This run uses the IHP SG13G2 PDK with a modified .lib file. The gates' delay, capacitance and power values were changed, so the results differ from those of the original IHP SG13G2. The other PDK files (.lef, .gds, wire RC) are unchanged.

[src/rtl/col_pe_pkg.sv]
// Shared types and constants for the col_pe engine and the arbiter that feeds it.
package col_pe_pkg;

   typedef enum logic [1:0] {
      ARB_IDLE   = 2'd0,
      ARB_STREAM = 2'd1,
      ARB_DRAIN  = 2'd2
   } arb_state_t;

   localparam int ADD_STAGES   = 3;
   localparam int DEF_DATA_W   = 8;
   localparam int DEF_KERNEL_H = 7;

endpackage

[src/rtl/rr_pick.sv]
// Combinational round-robin picker: first set request at or after i_ptr, wrapping modulo N.
module rr_pick #(
   parameter  int N  = 3,
   localparam int IW = (N > 1) ? $clog2(N) : 1
) (
   input  logic [N-1:0]  i_req,
   input  logic [IW-1:0] i_ptr,
   output logic [N-1:0]  o_grant,
   output logic [IW-1:0] o_idx
);

   // Scan from farthest to nearest so the closest candidate to the pointer is written last.
   always_comb begin : pick
      logic [IW-1:0] w_pos;
      w_pos   = '0;
      o_grant = '0;
      o_idx   = '0;
      for (int k = N - 1; k >= 0; k--) begin
         w_pos = IW'((int'(i_ptr) + k) % N);
         if (i_req[w_pos]) begin
            o_grant        = '0;
            o_grant[w_pos] = 1'b1;
            o_idx          = w_pos;
         end
      end
   end

endmodule

[src/rtl/col_pe_arbiter.sv]
// Packet-level round-robin arbiter sharing one col_pe engine between N_REQ streams;
// ownership is held until the owner's results have drained so flushes never mix streams.
module col_pe_arbiter
   import col_pe_pkg::*;
#(
   parameter  int N_REQ      = 3,
   parameter  int DATA_W     = DEF_DATA_W,
   parameter  int KERNEL_H   = DEF_KERNEL_H,
   parameter  int CNT_W      = 16,
   parameter  int DRAIN_IDLE = 4,
   localparam int OW         = $clog2(N_REQ),
   localparam int VW         = KERNEL_H * DATA_W
) (
   input  logic                  i_clk,
   input  logic                  i_rst_n,
   input  logic [N_REQ-1:0]      i_req_vld,
   input  logic [N_REQ-1:0]      i_req_eof,
   input  logic [N_REQ*VW-1:0]   i_req_data,
   output logic [N_REQ-1:0]      o_req_rdy,
   output logic                  o_pe_vld,
   output logic                  o_pe_eof,
   output logic [VW-1:0]         o_pe_data,
   input  logic                  i_pe_rdy,
   input  logic                  i_pe_vld,
   input  logic [DATA_W-1:0]     i_pe_data,
   output logic                  o_pe_rdy,
   output logic [N_REQ-1:0]      o_rsp_vld,
   output logic [DATA_W-1:0]     o_rsp_data,
   input  logic [N_REQ-1:0]      i_rsp_rdy,
   output logic                  o_busy,
   output logic [OW-1:0]         o_owner
);

   localparam logic [CNT_W-1:0] CNT_MAX = '1;

   arb_state_t       r_state;
   logic [OW-1:0]    r_owner;
   logic [OW-1:0]    r_prio;
   logic [CNT_W-1:0] r_in_cnt;
   logic [CNT_W-1:0] r_out_cnt;
   logic [CNT_W-1:0] r_idle_cnt;

   logic [N_REQ-1:0] w_grant;
   logic [OW-1:0]    w_pick_idx;
   logic [VW-1:0]    w_lane [N_REQ];
   logic             w_stream;
   logic             w_active;
   logic             w_in_hs;
   logic             w_out_hs;
   logic             w_done;
   logic [CNT_W-1:0] w_in_next;
   logic [CNT_W-1:0] w_out_next;
   logic [CNT_W-1:0] w_idle_next;

   rr_pick #(.N(N_REQ)) u_pick (
      .i_req   (i_req_vld),
      .i_ptr   (r_prio),
      .o_grant (w_grant),
      .o_idx   (w_pick_idx)
   );

   for (genvar gi = 0; gi < N_REQ; gi++) begin : g_lane
      assign w_lane[gi] = i_req_data[gi*VW +: VW];
   end

   assign w_stream   = (r_state == ARB_STREAM);
   assign w_active   = (r_state != ARB_IDLE);

   assign o_pe_vld   = w_stream & i_req_vld[r_owner];
   assign o_pe_eof   = w_stream & i_req_eof[r_owner];
   assign o_pe_data  = w_lane[r_owner];
   assign o_rsp_data = i_pe_data;
   // Outside a packet the engine is always drained so stray results are dropped.
   assign o_pe_rdy   = w_active ? i_rsp_rdy[r_owner] : 1'b1;
   assign o_busy     = w_active;
   assign o_owner    = r_owner;

   assign w_in_hs    = o_pe_vld & i_pe_rdy;
   assign w_out_hs   = w_active & i_pe_vld & i_rsp_rdy[r_owner];

   always_comb begin
      o_req_rdy = '0;
      o_rsp_vld = '0;
      if (w_stream) o_req_rdy[r_owner] = i_pe_rdy;
      if (w_active) o_rsp_vld[r_owner] = i_pe_vld;
   end

   assign w_in_next   = (w_in_hs  && r_in_cnt  != CNT_MAX) ? r_in_cnt  + 1'b1 : r_in_cnt;
   assign w_out_next  = (w_out_hs && r_out_cnt != CNT_MAX) ? r_out_cnt + 1'b1 : r_out_cnt;
   assign w_idle_next = i_pe_vld ? '0 :
                        ((r_idle_cnt != CNT_MAX) ? r_idle_cnt + 1'b1 : r_idle_cnt);

   // Timeout path also covers packets shorter than the engine fill depth, whose results never appear.
   assign w_done = (w_out_next >= r_in_cnt) || (w_idle_next >= CNT_W'(DRAIN_IDLE));

   always_ff @(posedge i_clk or negedge i_rst_n) begin
      if (!i_rst_n) begin
         r_state    <= ARB_IDLE;
         r_owner    <= '0;
         r_prio     <= '0;
         r_in_cnt   <= '0;
         r_out_cnt  <= '0;
         r_idle_cnt <= '0;
      end else begin
         case (r_state)
            ARB_IDLE: begin
               if (|w_grant) begin
                  r_owner    <= w_pick_idx;
                  r_in_cnt   <= '0;
                  r_out_cnt  <= '0;
                  r_idle_cnt <= '0;
                  r_state    <= ARB_STREAM;
               end
            end
            ARB_STREAM: begin
               r_in_cnt  <= w_in_next;
               r_out_cnt <= w_out_next;
               if (w_in_hs && i_req_eof[r_owner]) r_state <= ARB_DRAIN;
            end
            ARB_DRAIN: begin
               r_out_cnt  <= w_out_next;
               r_idle_cnt <= w_idle_next;
               if (w_done) begin
                  r_state <= ARB_IDLE;
                  r_prio  <= (r_owner == OW'(N_REQ - 1)) ? '0 : r_owner + 1'b1;
               end
            end
            default: r_state <= ARB_IDLE;
         endcase
      end
   end

endmodule
[config.mk]
export PLATFORM = ihp-sg13g2
export DESIGN_NAME = col_pe_arbiter
export DESIGN_NICKNAME = d
export VERILOG_FILES = /design/src/rtl/col_pe_pkg.sv /design/src/rtl/rr_pick.sv /design/src/rtl/col_pe_arbiter.sv
export SDC_FILE = /design/constraint.sdc
export NUM_CORES = 1
export LEC_CHECK = 0
export BUFFER_PORTS_ARGS = -buffer_cell sg13g2_buf_1
export CAP_MARGIN = 15
export CORE_MARGIN = 30
export CORE_UTILIZATION = 45
export DETAILED_ROUTE_END_ITERATION = 6
export GPL_TIMING_DRIVEN = 1
export LIB_FILES = /design/modified/sg13g2_stdcell_typ_1p20V_25C.lib
export PLACE_DENSITY = 0.74
export SYNTH_ARGS = -nofsm -noshare
export SYNTH_HDL_FRONTEND = slang
export SYNTH_SLANG_ARGS = --single-unit
[constraint.sdc]
create_clock -name i_clk -period 3.6 [get_ports i_clk]
set_input_delay 0.72 -clock i_clk [delete_from_list [all_inputs] [get_ports i_clk]]
set_output_delay 0.72 -clock i_clk [all_outputs]
set_load 0.05 [all_outputs]
[ihp-sg13g2_excerpts/config.mk]
# Excerpt of ihp-sg13g2/config.mk
# A value set with ?= is a default, which the design's own settings replace.
export DONT_USE_CELLS += \
sg13g2_lgcp_1 \
sg13g2_sighold \
sg13g2_slgcp_1 \
sg13g2_dfrbp_2
export CORE_MARGIN ?= 17.5
export PLACE_DENSITY ?= 0.65
export MIN_ROUTING_LAYER    ?= Metal2
export MAX_ROUTING_LAYER    ?= Metal5
[ihp-sg13g2_excerpts/tech.lef]
# Excerpt of ihp-sg13g2/lef/sg13g2_tech.lef
LAYER Metal2
  TYPE ROUTING ;
  DIRECTION VERTICAL ;
  PITCH 0.48 ;
  WIDTH 0.20 ;
END Metal2
LAYER Metal3
  TYPE ROUTING ;
  DIRECTION HORIZONTAL ;
  PITCH 0.42 ;
  WIDTH 0.20 ;
END Metal3
LAYER Metal4
  TYPE ROUTING ;
  DIRECTION VERTICAL ;
  PITCH 0.48 ;
  WIDTH 0.20 ;
END Metal4
LAYER Metal5
  TYPE ROUTING ;
  DIRECTION HORIZONTAL ;
  PITCH 0.42 ;
  WIDTH 0.20 ;
END Metal5
# Excerpt of ihp-sg13g2/lef/sg13g2_stdcell.lef
SITE CoreSite
  CLASS CORE ;
  SIZE 0.48 BY 3.78 ;
END CoreSite
[ihp-sg13g2_excerpts/setRC.tcl]
# Excerpt of ihp-sg13g2/setRC.tcl
# kohm/um and pF/um, for estimates until the routed wires are extracted.
set_layer_rc -layer Metal2 -resistance 2.53519E-03 -capacitance 1.69121E-04
set_layer_rc -layer Metal3 -resistance 1.54329E-03 -capacitance 1.82832E-04
set_layer_rc -layer Metal4 -resistance 6.31424E-04 -capacitance 1.66454E-04
set_layer_rc -layer Metal5 -resistance 6.84051E-04 -capacitance 8.57431E-05
set_wire_rc -signal -resistance 2.07259E-03 -capacitance 1.73072E-04
set_wire_rc -clock -resistance 2.48603E-03 -capacitance 1.44812E-04
[ihp-sg13g2_excerpts/modified/cells.lib]
/* modified .lib (not the original values) */
/* Excerpt of the modified library that the flow read. Cells: for some kinds of gate, the type with
   the most instances after synthesis of run 1. It also covers part of the worst setup path after
   synthesis of run 1. Delay tables are given for some arcs of that path, cut to the rows and
   columns near its slews and loads. Where several tables fit an arc's edges, the slowest sets its
   delay; tables that set no delay on this path are left out. The other tables are samples, cut to
   their first index points. Everything else is left out. */
/* /design/modified/sg13g2_stdcell_typ_1p20V_25C.lib (modified) */
library (sg13g2_stdcell_typ_1p20V_25C) {
  delay_model : table_lookup;
  capacitive_load_unit (1,pf);
  leakage_power_unit : "1pW";
  time_unit : "1ns";
  voltage_unit : "1V";
  input_threshold_pct_fall : 50;
  input_threshold_pct_rise : 50;
  nom_voltage : 1.2;
  output_threshold_pct_fall : 50;
  output_threshold_pct_rise : 50;
  slew_lower_threshold_pct_fall : 20;
  slew_lower_threshold_pct_rise : 20;
  slew_upper_threshold_pct_fall : 80;
  slew_upper_threshold_pct_rise : 80;
  power_lut_template (POWER_7x7ds1) {
    variable_1 : input_transition_time;
    variable_2 : total_output_net_capacitance;
  }
  lu_table_template (TIMING_DELAY_7x7ds1) {
    variable_1 : input_net_transition;
    variable_2 : total_output_net_capacitance;
  }
  power_lut_template (passive_POWER_7x1ds1) {
    variable_1 : input_transition_time;
  }
  cell (sg13g2_a21oi_1) {
    area : 9.072;
    cell_leakage_power : 226.664;
    pin (Y) {
      direction : "output";
      function : "!((A1*A2)+B1)";
      max_capacitance : 0.3;
      internal_power () {
        related_pin : "B1";
        rise_power (POWER_7x7ds1) {
          index_1 ("0.0186, 0.0966");
          index_2 ("0.001, 0.0234, 0.039");
          values ( \
            "0.00224888, 0.00269757, 0.00265618", \
            "0.00218927, 0.00244801, 0.00249617" \
          );
        }
      }
    }
    pin (A1) {
      direction : "input";
      capacitance : 0.0036167;
      rise_capacitance : 0.0035831;
      fall_capacitance : 0.0036503;
    }
    pin (A2) {
      direction : "input";
      capacitance : 0.00365939;
      rise_capacitance : 0.00371498;
      fall_capacitance : 0.00360379;
    }
    pin (B1) {
      direction : "input";
      capacitance : 0.00345395;
      rise_capacitance : 0.00353856;
      fall_capacitance : 0.00336935;
    }
  }
  cell (sg13g2_a22oi_1) {
    area : 10.8486;
    pin (Y) {
      direction : "output";
      function : "!((A1*A2)+(B1*B2))";
      max_capacitance : 0.3;
      timing () {
        related_pin : "A2";
        timing_sense : negative_unate;
        timing_type : combinational;
        when : "(A1 * B1)";
        cell_fall (TIMING_DELAY_7x7ds1) {
          index_1 ("0.0966, 0.174, 0.3294");
          index_2 ("0.001, 0.0234");
          values ( \
            "0.100571, 0.231276", \
            "0.12686, 0.27308", \
            "0.164425, 0.342213" \
          );
        }
      }
    }
    pin (A1) {
      direction : "input";
      capacitance : 0.00372433;
      rise_capacitance : 0.00369668;
      fall_capacitance : 0.00375198;
    }
    pin (A2) {
      direction : "input";
      capacitance : 0.00371483;
      rise_capacitance : 0.00377647;
      fall_capacitance : 0.0036532;
    }
    pin (B1) {
      direction : "input";
      capacitance : 0.00364544;
      rise_capacitance : 0.00381006;
      fall_capacitance : 0.00348084;
    }
    pin (B2) {
      direction : "input";
      capacitance : 0.00361847;
      rise_capacitance : 0.00369455;
      fall_capacitance : 0.0035424;
    }
  }
  cell (sg13g2_and2_1) {
    area : 9.072;
    cell_leakage_power : 273.844;
    pin (X) {
      direction : "output";
      function : "(A*B)";
      max_capacitance : 0.3;
      timing () {
        related_pin : "A";
        timing_sense : positive_unate;
        timing_type : combinational;
        cell_rise (TIMING_DELAY_7x7ds1) {
          index_1 ("0.0186, 0.0966");
          index_2 ("0.001, 0.0234, 0.039");
          values ( \
            "0.0609937, 0.124275, 0.164482", \
            "0.0906082, 0.154785, 0.194922" \
          );
        }
      }
    }
    pin (A) {
      direction : "input";
      capacitance : 0.00302565;
      rise_capacitance : 0.0030278;
      fall_capacitance : 0.00302348;
    }
    pin (B) {
      direction : "input";
      capacitance : 0.00301798;
      rise_capacitance : 0.0030815;
      fall_capacitance : 0.00295446;
    }
  }
  cell (sg13g2_buf_1) {
    area : 7.2576;
    cell_leakage_power : 151.134;
    pin (X) {
      direction : "output";
      function : "A";
      max_capacitance : 0.3;
    }
    pin (A) {
      direction : "input";
      capacitance : 0.00235393;
      rise_capacitance : 0.00238444;
      fall_capacitance : 0.00232341;
    }
  }
  cell (sg13g2_buf_4) {
    area : 14.5152;
    pin (X) {
      direction : "output";
      function : "A";
      max_capacitance : 1.2;
      timing () {
        related_pin : "A";
        timing_sense : positive_unate;
        timing_type : combinational;
        cell_fall (TIMING_DELAY_7x7ds1) {
          index_1 ("0.0966, 0.174");
          index_2 ("0.001, 0.0936, 0.156");
          values ( \
            "0.164744, 0.272341, 0.331031", \
            "0.205466, 0.316505, 0.375142" \
          );
        }
      }
    }
    pin (A) {
      direction : "input";
      capacitance : 0.00385024;
      rise_capacitance : 0.00401357;
      fall_capacitance : 0.00368691;
    }
  }
  cell (sg13g2_dfrbpq_1) {
    area : 48.9888;
    cell_leakage_power : 765.774;
    pin (Q) {
      direction : "output";
      function : "IQ";
      max_capacitance : 0.3;
      timing () {
        related_pin : "CLK";
        timing_sense : non_unate;
        timing_type : rising_edge;
        cell_rise (TIMING_DELAY_7x7ds1) {
          index_1 ("0.0186, 0.0966, 0.174");
          index_2 ("0.039, 0.0648");
          values ( \
            "0.320495, 0.407458", \
            "0.366792, 0.453322", \
            "0.397692, 0.484208" \
          );
        }
      }
    }
    pin (CLK) {
      direction : "input";
      capacitance : 0.00373907;
      rise_capacitance : 0.00400862;
      fall_capacitance : 0.00342459;
      internal_power () {
        rise_power (passive_POWER_7x1ds1) {
          index_1 ("0.0186, 0.0966, 0.174");
          values ( \
            "0.0113782, 0.0109803, 0.0110075" \
          );
        }
      }
    }
    pin (D) {
      direction : "input";
      capacitance : 0.00191649;
      rise_capacitance : 0.00190287;
      fall_capacitance : 0.00193012;
    }
    pin (RESET_B) {
      direction : "input";
      capacitance : 0.00686699;
      rise_capacitance : 0.0068804;
      fall_capacitance : 0.00685581;
    }
    ff (IQ,IQN) {
      clear : "RESET_B'";
      clocked_on : "CLK";
      next_state : "D";
    }
  }
  cell (sg13g2_inv_1) {
    area : 5.4432;
    cell_leakage_power : 99.5451;
    pin (Y) {
      direction : "output";
      function : "!(A)";
      max_capacitance : 0.3;
      timing () {
        related_pin : "A";
        timing_sense : negative_unate;
        timing_type : combinational;
        cell_fall (TIMING_DELAY_7x7ds1) {
          index_1 ("0.0186, 0.0966");
          index_2 ("0.001, 0.0234, 0.039");
          values ( \
            "0.0246559, 0.0894638, 0.132194", \
            "0.0492084, 0.146134, 0.192798" \
          );
        }
      }
    }
    pin (A) {
      direction : "input";
      capacitance : 0.00278143;
      rise_capacitance : 0.00283162;
      fall_capacitance : 0.00273124;
    }
  }
  cell (sg13g2_mux2_1) {
    area : 18.144;
    cell_leakage_power : 396.606;
    pin (X) {
      direction : "output";
      function : "(!S*A0)+(S*A1)";
      max_capacitance : 0.3;
      timing () {
        related_pin : "A0";
        timing_sense : positive_unate;
        timing_type : combinational;
        cell_rise (TIMING_DELAY_7x7ds1) {
          index_1 ("0.0186, 0.0966");
          index_2 ("0.001, 0.0234");
          values ( \
            "0.0785401, 0.148746", \
            "0.113845, 0.184382" \
          );
        }
      }
    }
    pin (A0) {
      direction : "input";
      capacitance : 0.00386496;
      rise_capacitance : 0.00392398;
      fall_capacitance : 0.00380593;
    }
    pin (A1) {
      direction : "input";
      capacitance : 0.00400961;
      rise_capacitance : 0.00406839;
      fall_capacitance : 0.00395082;
    }
    pin (S) {
      direction : "input";
      capacitance : 0.00701993;
      rise_capacitance : 0.00708426;
      fall_capacitance : 0.0069556;
    }
  }
  cell (sg13g2_nand2_1) {
    area : 7.2576;
    cell_leakage_power : 152.742;
    pin (Y) {
      direction : "output";
      function : "!(A*B)";
      max_capacitance : 0.3;
      timing () {
        related_pin : "B";
        timing_sense : negative_unate;
        timing_type : combinational;
        cell_fall (TIMING_DELAY_7x7ds1) {
          index_1 ("0.6408, 1.263");
          index_2 ("0.001, 0.0234");
          values ( \
            "0.17392, 0.48767", \
            "0.225565, 0.663269" \
          );
        }
      }
    }
    pin (A) {
      direction : "input";
      capacitance : 0.00282821;
      rise_capacitance : 0.00286909;
      fall_capacitance : 0.00278734;
    }
    pin (B) {
      direction : "input";
      capacitance : 0.00291856;
      rise_capacitance : 0.00303411;
      fall_capacitance : 0.002803;
    }
  }
  cell (sg13g2_nor2_1) {
    area : 7.2576;
    pin (Y) {
      direction : "output";
      function : "!(A+B)";
      max_capacitance : 0.3;
      timing () {
        related_pin : "A";
        timing_sense : negative_unate;
        timing_type : combinational;
        cell_rise (TIMING_DELAY_7x7ds1) {
          index_1 ("0.0966, 0.174");
          index_2 ("0.001, 0.0234");
          values ( \
            "0.107601, 0.334626", \
            "0.128688, 0.379161" \
          );
        }
      }
    }
    pin (A) {
      direction : "input";
      capacitance : 0.00301027;
      rise_capacitance : 0.00298206;
      fall_capacitance : 0.00303849;
    }
    pin (B) {
      direction : "input";
      capacitance : 0.00288987;
      rise_capacitance : 0.00296284;
      fall_capacitance : 0.00281689;
    }
  }
  cell (sg13g2_nor2b_1) {
    area : 9.072;
    cell_leakage_power : 229.254;
    pin (Y) {
      direction : "output";
      function : "!(A+!B_N)";
      max_capacitance : 0.3;
    }
    pin (A) {
      direction : "input";
      capacitance : 0.00289425;
      rise_capacitance : 0.00296741;
      fall_capacitance : 0.00282108;
    }
    pin (B_N) {
      direction : "input";
      capacitance : 0.00224327;
      rise_capacitance : 0.00227317;
      fall_capacitance : 0.00221338;
    }
  }
  cell (sg13g2_o21ai_1) {
    area : 9.072;
    cell_leakage_power : 358.391;
    pin (Y) {
      direction : "output";
      function : "!((A1+A2)*B1)";
      max_capacitance : 0.3;
      timing () {
        related_pin : "B1";
        timing_sense : negative_unate;
        timing_type : combinational;
        when : "(!A1 * A2)";
        cell_fall (TIMING_DELAY_7x7ds1) {
          index_1 ("0.0966, 0.174, 0.3294");
          index_2 ("0.001, 0.0234");
          values ( \
            "0.079544, 0.255603", \
            "0.0966526, 0.30792", \
            "0.118542, 0.388594" \
          );
        }
      }
      internal_power () {
        related_pin : "B1";
        rise_power (POWER_7x7ds1) {
          index_1 ("0.0186, 0.0966, 0.174");
          index_2 ("0.001, 0.0234, 0.039");
          values ( \
            "0.0025029, 0.00326191, 0.00325064", \
            "0.00227624, 0.00291308, 0.00297067", \
            "0.00249538, 0.00269929, 0.00290081" \
          );
        }
      }
    }
    pin (A1) {
      direction : "input";
      capacitance : 0.00350641;
      rise_capacitance : 0.00360275;
      fall_capacitance : 0.00341008;
    }
    pin (A2) {
      direction : "input";
      capacitance : 0.00347422;
      rise_capacitance : 0.00366864;
      fall_capacitance : 0.00327981;
    }
    pin (B1) {
      direction : "input";
      capacitance : 0.00333802;
      rise_capacitance : 0.0034316;
      fall_capacitance : 0.00324443;
    }
  }
  cell (sg13g2_or2_1) {
    area : 9.072;
    cell_leakage_power : 213.705;
    pin (X) {
      direction : "output";
      function : "(A+B)";
      max_capacitance : 0.3;
      timing () {
        related_pin : "A";
        timing_sense : positive_unate;
        timing_type : combinational;
        cell_rise (TIMING_DELAY_7x7ds1) {
          index_1 ("0.0186, 0.0966");
          index_2 ("0.001, 0.0234, 0.039");
          values ( \
            "0.057494, 0.124788, 0.169089", \
            "0.095401, 0.163229, 0.207584" \
          );
        }
      }
    }
    pin (A) {
      direction : "input";
      capacitance : 0.00350563;
      rise_capacitance : 0.00349221;
      fall_capacitance : 0.00351903;
    }
    pin (B) {
      direction : "input";
      capacitance : 0.00326191;
      rise_capacitance : 0.00333552;
      fall_capacitance : 0.00318828;
    }
  }
  cell (sg13g2_xnor2_1) {
    area : 14.5152;
    cell_leakage_power : 444.069;
    pin (Y) {
      direction : "output";
      function : "!(A^B)";
      max_capacitance : 0.3;
      timing () {
        related_pin : "A";
        timing_sense : non_unate;
        timing_type : combinational;
        cell_rise (TIMING_DELAY_7x7ds1) {
          index_1 ("0.0186, 0.0966");
          index_2 ("0.001, 0.0234");
          values ( \
            "0.0750666, 0.257253", \
            "0.113074, 0.301645" \
          );
        }
      }
    }
    pin (A) {
      direction : "input";
      capacitance : 0.00708346;
      rise_capacitance : 0.00712527;
      fall_capacitance : 0.00704164;
    }
    pin (B) {
      direction : "input";
      capacitance : 0.00641127;
      rise_capacitance : 0.00643811;
      fall_capacitance : 0.00638443;
    }
  }
}
(results with the modified .lib)
---- Yosys cells after proc, flatten, opt, wreduce, memory -nomap -nowiden ----
Index checks and enable logic that the tools add are counted.
Widths: inputs -> output; s select.
storage, ports and cells
  bits in registers ....................... 54
  bits in latches ......................... 0
  memory bits (writable) .................. 0
  bits in read-only memories .............. 0
  memories kept ........................... 0
cells by class
  $add $sub $neg .......................... 6
  multiply operators ...................... 0
  div/mod/pow operators ................... 3
  $lt $le $gt $ge ......................... 11
  equal/unequal tests ..................... 10
  shift operators ......................... 0
  multiplexer cells ....................... 45
  bitwise operators ....................... 8
  reductions and logical operators ........ 21
operator list
  cell                   count
  $bmux 56 s2            1
  $mux 56                2
  $pmux 16 s2            3
  $mux 16                5
  $mod 32x3->32 const B  2
  $add 16x1->16 const B  3
  $ne 16x16->1 const B   3
  $mod 3x3->32 const B   1
  $ge 16x16->1           1
  $ge 16x3->1 const B    1
  $mux 3                 5
  $mux 2                 7
  $bmux 1 s2             6
  $lt 2x3->1 const B     4
  $mux 1                 11
  $demux 1 s2            4
  $ge 2x1->1 const B     4
  $reduce_and 2->1       4
  $reduce_bool 2->1      4
  $logic_and 1x1->1      7
  $and 3x3->3            2
  $pmux 2 s3             1
  $reduce_and 3->1       2
  $and 1x1->1            5
  other kinds (13)       16

---- Logic depth before layout (Yosys ltp) ----
Gate-level depths: netlist of run 1.
  depth after elaboration ................. 12
  depth in mapped cells ................... 14

---- Modules after synthesis ----
Synthesis of run 1 repeated with hierarchy kept, for this count alone.
second synthesis, totals
  cell total of the unflattened synthesis .. 818
  area, all modules ....................... 9777.4 um^2
modules (own cells, without submodules)
  module          instances  cells an instance  area an instance (um^2)
  col_pe_arbiter  1          803                9645.0
  rr_pick         1          15                 132.5

---- Least setup slack after synthesis of run 1 ----
No wires, ideal clock.
  path kind ............................... flip-flop to flip-flop
  start ................................... register r_owner[1] (netlist: o_owner[1])
  end ..................................... register r_in_cnt[12]
  setup time .............................. 163 ps
  arrival time ............................ 3016 ps
  required time ........................... 3437 ps
  setup slack ............................. 421 ps
  cell stages (with the launch flop) ...... 12
  buffers on the path ..................... 2
  cells stage by stage .................... dfrbpq_1 buf_4 inv_1 nor2_1 a22oi_1 nor2_1 nand2_1 a21oi_2 nor2_2 buf_4 o21ai_1 o21ai_1
between the ends
  longest elaborated chain between the ends .. 7
ends and longest elaborated chain
  element                            line                   text
  start: declaration                 col_pe_arbiter.sv:37   logic [OW-1:0] r_owner;
  start signal: assignment           col_pe_arbiter.sv:108  r_owner <= w_pick_idx;
  $bmux 1 s2                         col_pe_arbiter.sv:69   assign o_pe_vld = w_stream & i_req_vld[r_owner];
  $mux 1 (not written as such)       col_pe_arbiter.sv:69
  $and 1x1->1                        col_pe_arbiter.sv:69
  via o_pe_vld                       col_pe_arbiter.sv:20   output logic o_pe_vld,
  $and 1x1->1                        col_pe_arbiter.sv:78   assign w_in_hs = o_pe_vld & i_pe_rdy;
  $logic_and 1x1->1                  col_pe_arbiter.sv:88   assign w_in_next = (w_in_hs && r_in_cnt != CNT_MAX) ? r_in_cnt + 1'b1 : r_in_cnt;
  $ne 2x1->1 (no source line)        -
  $reduce_and 3->1 (no source line)  -
  end signal: assignment             col_pe_arbiter.sv:116  r_in_cnt <= w_in_next;
  end: declaration                   col_pe_arbiter.sv:39   logic [CNT_W-1:0] r_in_cnt;
The timed path passes the listed nets, and every way through them passes these cells. The select of a mux whose other input is x is not followed.
A chain may end at the register's enable or synchronous reset.

---- Final worst setup path of run 1 ----
  start ................................... register r_owner[0] (netlist: o_owner[0])
  end ..................................... output port o_pe_data[22]
between the ends
  longest elaborated chain between the ends .. 4
ends and longest elaborated chain
  element                                     line                  text
  $not 2->3 (not written as such)             col_pe_arbiter.sv:71  assign o_pe_data = w_lane[r_owner];
  $bmux 56 s2                                 col_pe_arbiter.sv:71
  $mux 56 (not written as such) (2 in a row)  col_pe_arbiter.sv:71
  end: declaration                            col_pe_arbiter.sv:22  output logic [VW-1:0] o_pe_data,
No other way between the ends. The select of a mux whose other input is x is not followed.

---- The excerpt's cells in the synthesized netlist of run 1 ----
instances and area
  cell type         count  total area (um^2)
  o21ai_1           142    1288.2
  a21oi_1           109    988.8
  nand2_1           103    747.5
  nor2b_1           66     598.8
  dfrbpq_1          54     2645.4
  nor2_1            50     362.9
  buf_1             49     355.6
  inv_1             39     212.3
  buf_4             20     290.3
  and2_1            15     136.1
  mux2_1            9      163.3
  a22oi_1           9      97.6
  xnor2_1           6      87.1
  or2_1             6      54.4
  other types (22)  152    1825.3
  total             829    9853.7

---- Worst setup path after synthesis of run 1, arc by arc ----
No wires, ideal clock.
start of the path
  path kind ............................... flip-flop to flip-flop
  launch clock arrival .................... 0.0000 ns
arc by arc
  cell type  pins    transitions  input transition (ns)  fanout  load capacitance (pF)  cell delay (ns)
  dfrbpq_1   CLK->Q  rise->rise   0.0000                 2       0.0540                 0.3601
  buf_4      A->X    rise->rise   0.2732                 9       0.0279                 0.3203
  inv_1      A->Y    rise->fall   0.0910                 7       0.0225                 0.1384
  nor2_1     A->Y    fall->rise   0.1060                 4       0.0123                 0.2263
  a22oi_1    A2->Y   rise->fall   0.2069                 1       0.0028                 0.1472
  nor2_1     B->Y    fall->rise   0.0843                 3       0.0560                 0.6331
  nand2_1    B->Y    rise->fall   0.7711                 2       0.0094                 0.3124
  a21oi_2    B1->Y   fall->rise   0.2323                 7       0.0233                 0.2257
  nor2_2     B->Y    rise->fall   0.1922                 6       0.0207                 0.1792
  buf_4      A->X    fall->fall   0.1234                 10      0.0346                 0.2184
  o21ai_1    A1->Y   fall->rise   0.0726                 1       0.0034                 0.1610
  o21ai_1    B1->Y   rise->fall   0.1259                 1       0.0019                 0.0939
at the end point
  arrival time ............................ 3.0160 ns
  required time ........................... 3.4368 ns
  setup slack ............................. 0.4207 ns

(results with the modified .lib)
==> summary.md, run 1 <==
| Metric | Value |
|---|---|
| Most numerous cell in the Yosys netlist | o21ai_1 |
| Worst skew pair latency | 0.33 ns |
| Worst-path cell chain | buf_2 > buf_1 > buf_1 > buf_1 > a21oi_1 > o21ai_1 > buf_8 |
| DRT Pass-1 Iters | 5 |
| Crit path arrival time | 2.55 ns |
| Clk buf depth | 2 |
| Average size of a mapped cell | 11.9 sq um |
| Drt wl/cell | 30.5 um |
| Detailed router's first-iteration violation count | 395 |
| RSZ-0062 raised after global routing | false |
| PwrDens | 332 nW/um^2 |
| Top delay family on crit path | buffers and inverters |
| DIE WIDTH | 208 um |
| Post-route ant nets | 0 |
| P_leak | 1.45 uW |
| Vias post-DR | 6690 |
| DP Wirelength | 29.2 mm |
| Post-DR vias/cell | 6.14 |
| Count of state elements after synthesis | 54 |
| CTS buffer count | 9 |
| Max Cap Viol | 0 |
| IO Count | 265 |
| GR Overflow Total | 0 |
| Synth area leader | dfrbpq_1 |
| CP required | 2.88 ns |
| Metal4 Routed Length | 1.19 mm |
| Fillers | 1269 |
| Worst setup path class | register to primary output |
| Clock Skew | 0.00829 ns |
| # diodes | 0 |
| Slowest stage delay, CP | 0.34 ns |
| Fin. max-slew vios | 0 |
| Sequential share of the synthesized area | 0.268 |
| Critical path startpoint category | register |
| Final Hold Vio Count | 0 |
| Top-area cell type share of the netlist area | 0.268 |
| Status | completed |
| CTS root buf | buf_8 |
| Vias in the first global route | 6411 |
| Min cycle time layout | 3.27 ns |
| Post-CTS sizing | 0 |
| Worst Max-Slew Pin Slew | 0.616 ns |
| Hold_buf cts | 0 |
| Die area | 43300 sq um |
| Gr usage total | 0.0989 |
| CP Max Fanout | 8 |
| Largest net degree at the start of global routing | 9 |
| Nets | 1278 |
| First-pass GRT wire length | 47.6 mm |
| Initial core utilization | 0.454 |
| Sink Count | 54 |
| Final Instance Area | 12600 sq um |
| Core Region | 21700 sq um |
| Clk slew on worst S/H paths | 0.06 ns |
| IO buf count | 248 |
| Hold WC Path Type | register to register |
| Yosys cell types | 36 |
| Die H | 208 um |
| Crit path buf inv count | 5 |
| Setup bufs post-CTS | 0 |
| Top post-synthesis cells by area | dfrbpq_1 27%, o21ai_1 13%, a21oi_1 10%, nand2_1 7.6%, nor2b_1 6.1% |
| Final setup TNS | 0 ns |
| Multi-input gate area | 6050 sq um |
| Register area | 2650 sq um |
| Final Wtd Congestion | 0.758 |
| Ratio of cells with drive above 1 in the final layout | 0.0771 |
| Synthesized instance count | 829 |
| Core Rows | 39 |
| Synthesized net count | 1018 |
| Fin crit share | 0.909 |
| Critical Path Most Common Cell | buf_1 |
| Metal2 WL | 14.8 mm |
| Syn-to-layout area delta | 27.5% |
| DRC Markers | 0 |
| Slowest-stage cell, CP | dfrbpq_1 |
| Clock H-tree levels | 3 |
| TAP cells | 0 |
| Pwr Total | 4170 uW |
| CP endpoint kind | primary output |
| Post-DP Area | 12300 sq um |
| Initial antenna violation count | 0 |
| Final setup violation count | 0 |
| Routed wire length | 33.2 mm |
| Peak Freq | 306 MHz |
| Syn Std Cell Area | 9850 sq um |
| Wire length on Metal3 | 17.2 mm |
| Ys flop type | dfrbpq_1 |
| Number of synthesis warnings | 1 |
| Peak VDD IR | 6.12 mV |
| Max-fanout violation count | 0 |
| Post-synth top cells | 142 x o21ai_1, 109 x a21oi_1, 103 x nand2_1 |
| Worst slew margin | 0.754 |
| TritonCTS clock tree | done |
==> layout make-up <==
type                    count  share of cell area
clock buffers              11              0.0192
inverters                  40              0.0175
multi-input cells         643               0.482
flip-flops and latches     54               0.211
repair buffers            341               0.271
==> power by group <==
group	internal, uW	total (uW)	switching [uW]
logic	1320	2730	1410
clock network	306	481	174
registers	904	956	51.3
==> placed cells by master, fill, tap and decap left out, types with 15 or more instances in the layout <==
master / count
and2_1: 15
nand3_1: 19
nor2_1: 50
nand2_1: 103
nor2b_1: 66
dfrbpq_1: 54
buf_8: 65
buf_1: 277
inv_1: 39
nor3_1: 16
o21ai_1: 142
a21oi_1: 109
==> cell families (layout without fill, tap and decap cells) <==
kind of cell	after synthesis	count (layout)	synth area share
AND/OR/NAND/NOR	343	343	0.313
AO/OA/AOI/OAI	283	283	0.273
buffers and inverters	132	392	0.117
flip-flops	54	54	0.268
multiplexers	9	9	0.0166
XOR/XNOR	8	8	0.0118
==> state kept, by name, indices dropped and copies added (netlist names) <==
signal and cells:
o_owner 2, r_idle_cnt 16, r_in_cnt 16, r_out_cnt 16, r_prio 2, r_state 2
==> stage by stage <==
| stage | instances | setup slack, ns | util | hold slack, ns |
|---|---|---|---|---|
| floorplan | 829 | 0.421 | - | 0.350 |
| global placement | 1078 | 0.315 | 0.567 | 0.367 |
| detailed placement | 1078 | 0.212 | 0.567 | 0.366 |
| CTS | 1089 | 0.200 | 0.578 | 0.386 |
| global route | 1089 | 0.0784 | 0.578 | 0.406 |
| finish | 1089 | 0.328 | 0.578 | 0.381 |
==> final timing paths <==
path                                from            end  slack (ns)  cells past startpoint
max in group asynchronous        i_rst_n  r_out_cnt[13]        1.79                      3
min                            r_prio[0]      r_prio[0]        0.38                      1
max reg2reg                r_out_cnt[11]      r_prio[1]        0.35                      9
min in group asynchronous        i_rst_n     r_state[1]        0.84                      1
min reg2reg                    r_prio[0]      r_prio[0]        0.38                      1
max                           o_owner[0]  o_pe_data[22]        0.33                      7
==> routing by layer <==
| metal | vias to the layer above | share of wire | global-route usage |
|---|---|---|---|
| Metal4 | 4 | 0.036 | 0.00483 |
| Metal3 | 188 | 0.52 | 0.176 |
| Metal5 | - | 0.0026 | 0.000981 |
| Metal2 | 3086 | 0.44 | 0.218 |
| Metal1 | 3412 | - | - |
Power figures use the tool's default switching activity.
==> run 2: changes to the inputs <==
--- a/config.mk
+++ b/config.mk
@@ -9,8 +9,9 @@
 export CAP_MARGIN = 15
 export CORE_MARGIN = 30
 export CORE_UTILIZATION = 45
+export CTS_BUF_LIST = sg13g2_buf_8 sg13g2_buf_16
 export DETAILED_ROUTE_END_ITERATION = 6
-export GPL_TIMING_DRIVEN = 1
+export GPL_TIMING_DRIVEN = 0
 export LIB_FILES = /design/modified/sg13g2_stdcell_typ_1p20V_25C.lib
 export PLACE_DENSITY = 0.74
 export SYNTH_ARGS = -nofsm -noshare
(results with the modified .lib)
==> summary.md, run 2 (synthesis results as in run 1) <==
| Metric | Value |
|---|---|
| Status | completed (unchanged) |
| Routed wire length | 36.1 mm (was 33.2 mm) |
| First-pass GRT wire length | 51.0 mm (was 47.6 mm) |
| Peak VDD IR | 5.25 mV (was 6.12 mV) |
| Critical path startpoint category | register (unchanged) |
| Fin crit share | 0.950 (was 0.909) |
| Final setup violation count | 0 (unchanged) |
| Wire length on Metal3 | 17.7 mm (was 17.2 mm) |
| Metal2 WL | 16.6 mm (was 14.8 mm) |
| IO Count | 265 (unchanged) |
| Dpl ws | -0.568 ns (was 0.212 ns) |
| Clock H-tree levels | 3 (unchanged) |
| Core Rows | 39 (unchanged) |
| DP Wirelength | 30.5 mm (was 29.2 mm) |
| DRC Markers | 0 (unchanged) |
| TAP cells | 0 (unchanged) |
| Die area | 43300 sq um (unchanged) |
| CTS root buf | buf_8 (unchanged) |
| Max-fanout violation count | 0 (unchanged) |
| Post-DR vias/cell | 6.09 (was 6.14) |
| Worst skew pair latency | 0.33 ns (about the same) |
| GR Overflow Total | 0 (unchanged) |
| Hold Worst Slack | 0.388 ns (was 0.381 ns) |
| IO buf count | 254 (was 248) |
| Clock Skew | 0.00624 ns (was 0.00829 ns) |
| Syn-to-layout area delta | 30.6% (was 27.5%) |
| Vias in the first global route | 6761 (was 6411) |
| Vias post-DR | 7201 (was 6690) |
| DIE WIDTH | 208 um (unchanged) |
| Nets | 1371 (was 1278) |
| Clk buf depth | 2 (unchanged) |
| Worst slew margin | 0.802 (was 0.754) |
| Post-route ant nets | 0 (unchanged) |
| Most frequent cells in the layout | 313 x buf_1, 142 x o21ai_1, 109 x a21oi_1, 103 x nand2_1, 80 x buf_2 (was 277 x buf_1, 142 x o21ai_1, 109 x a21oi_1, 103 x nand2_1, 66 x nor2b_1) |
| Largest net degree at the start of global routing | 9 (unchanged) |
| Metal4 Routed Length | 1.76 mm (was 1.19 mm) |
| Peak Freq | 292 MHz (was 306 MHz) |
| Min cycle time layout | 3.42 ns (was 3.27 ns) |
| Max Cap Viol | 0 (unchanged) |
| TritonCTS clock tree | done (unchanged) |
| Pwr Total | 3810 uW (was 4170 uW) |
| Detailed router's first-iteration violation count | 432 (was 395) |
| Ratio of cells with drive above 1 in the final layout | 0.121 (was 0.0771) |
| Sink Count | 54 (unchanged) |
| # diodes | 0 (unchanged) |
| Leading registers by flop count | r_idle_cnt (16), r_in_cnt (16), r_out_cnt (16) (unchanged) |
| RSZ-0062 raised after global routing | true (was false) |
| Initial antenna violation count | 0 (unchanged) |
| Finished Core Util | 0.592 (was 0.578) |
| P_leak | 1.38 uW (was 1.45 uW) |
| Fillers | 1266 (was 1269) |
| PwrDens | 296 nW/um^2 (was 332 nW/um^2) |
| Initial core utilization | 0.454 (unchanged) |
| Final Hold Vio Count | 0 (unchanged) |
| CP Max Fanout | 8 (unchanged) |
| Final Wtd Congestion | 0.791 (was 0.758) |
| CTS buffer count | 9 (unchanged) |
| DRT Pass-1 Iters | 5 (unchanged) |
| Drt wl/cell | 30.5 um (about the same) |
| CP endpoint kind | register (was primary output) |
| Fin. max-slew vios | 0 (unchanged) |
| Core Region | 21700 sq um (unchanged) |
| Clk slew on worst S/H paths | 0.06 ns (about the same) |
| Worst Max-Slew Pin Slew | 0.496 ns (was 0.616 ns) |
| Final setup TNS | 0 ns (unchanged) |
| Die H | 208 um (unchanged) |
| Worst setup path class | register to register (was register to primary output) |
| Commonest non-fill, non-tap cell in the layout | buf_1 (unchanged) |
| Crit path arrival time | 3.61 ns (was 2.55 ns) |
| Hold WC Path Type | register to register (unchanged) |
| Final worst slack | 0.180 ns (was 0.328 ns) |
| Gr usage total | 0.106 (was 0.0989) |
| CP required | 3.79 ns (was 2.88 ns) |
run 2: where the power goes:
part / switching, uW / total [uW] / internal (uW)
sequential: 15.9 / 919 / 903
clock: 181 / 460 / 279
combinational: 1470 / 2430 / 957
total: 1670 / 3810 / 2140
run 2: layout make-up:
type | instances | area, sq um | area share
timing repair buffer | 343 | 2780 | 0.216
multi-input combinational | 643 | 6070 | 0.472
inverter | 40 | 225 | 0.0175
clock inverter | 2 | 10.9 | 0.000846
clock buffer | 9 | 212 | 0.0165
sequential | 54 | 2650 | 0.206
buffer | 91 | 927 | 0.0721
run 2: path summary, 6_finish.rpt:
kind	slack (ns)	to	from	cells after the start
max	0.18	r_prio[0]	o_owner[0]	15
min	0.39	r_prio[0]	r_prio[0]	1
max reg2reg	0.18	r_prio[0]	o_owner[0]	15
min reg2reg	0.39	r_prio[0]	r_prio[0]	1
max in group asynchronous	1.40	r_in_cnt[0]	i_rst_n	4
min in group asynchronous	1.02	r_state[1]	i_rst_n	2
run 2: worst max-delay path, cell delays in order, from the launching register on:
cell	delay, ns
dfrbpq_1	0.24
buf_4	0.18
buf_2	0.24
mux2_1	0.15
mux2_1	0.10
buf_4	0.19
buf_4	0.19
buf_2	0.23
nand4_1	0.33
nor3_2	0.27
or3_1	0.16
and4_1	0.13
a221oi_1	0.16
o21ai_1	0.26
buf_4	0.27
mux2_1	0.17
run 2: per-stage QoR:
step / instances / cell area [sq um]
after detailed placement: 1142 / 12100
after global routing: 1182 / 12900
after floorplan: 829 / 9850
final: 1182 / 12900
after global placement: 1083 / 11700
after CTS: 1160 / 12600
run 2: repair_timing:
action                     in CTS  in global routing
gates resized for setup        67                 37
setup buffers                   8                 22
pin swaps                       5                 16
hold buffers                    0                  0
setup endpoints to repair      66                 71
run 2: metal layers:
| layer | share of wire | global-route usage | vias to the layer above |
|---|---|---|---|
| Metal5 | 0.00080 | 0 | - |
| Metal4 | 0.049 | 0.00432 | 4 |
| Metal3 | 0.49 | 0.178 | 268 |
| Metal2 | 0.46 | 0.249 | 3334 |
| Metal1 | - | - | 3595 |
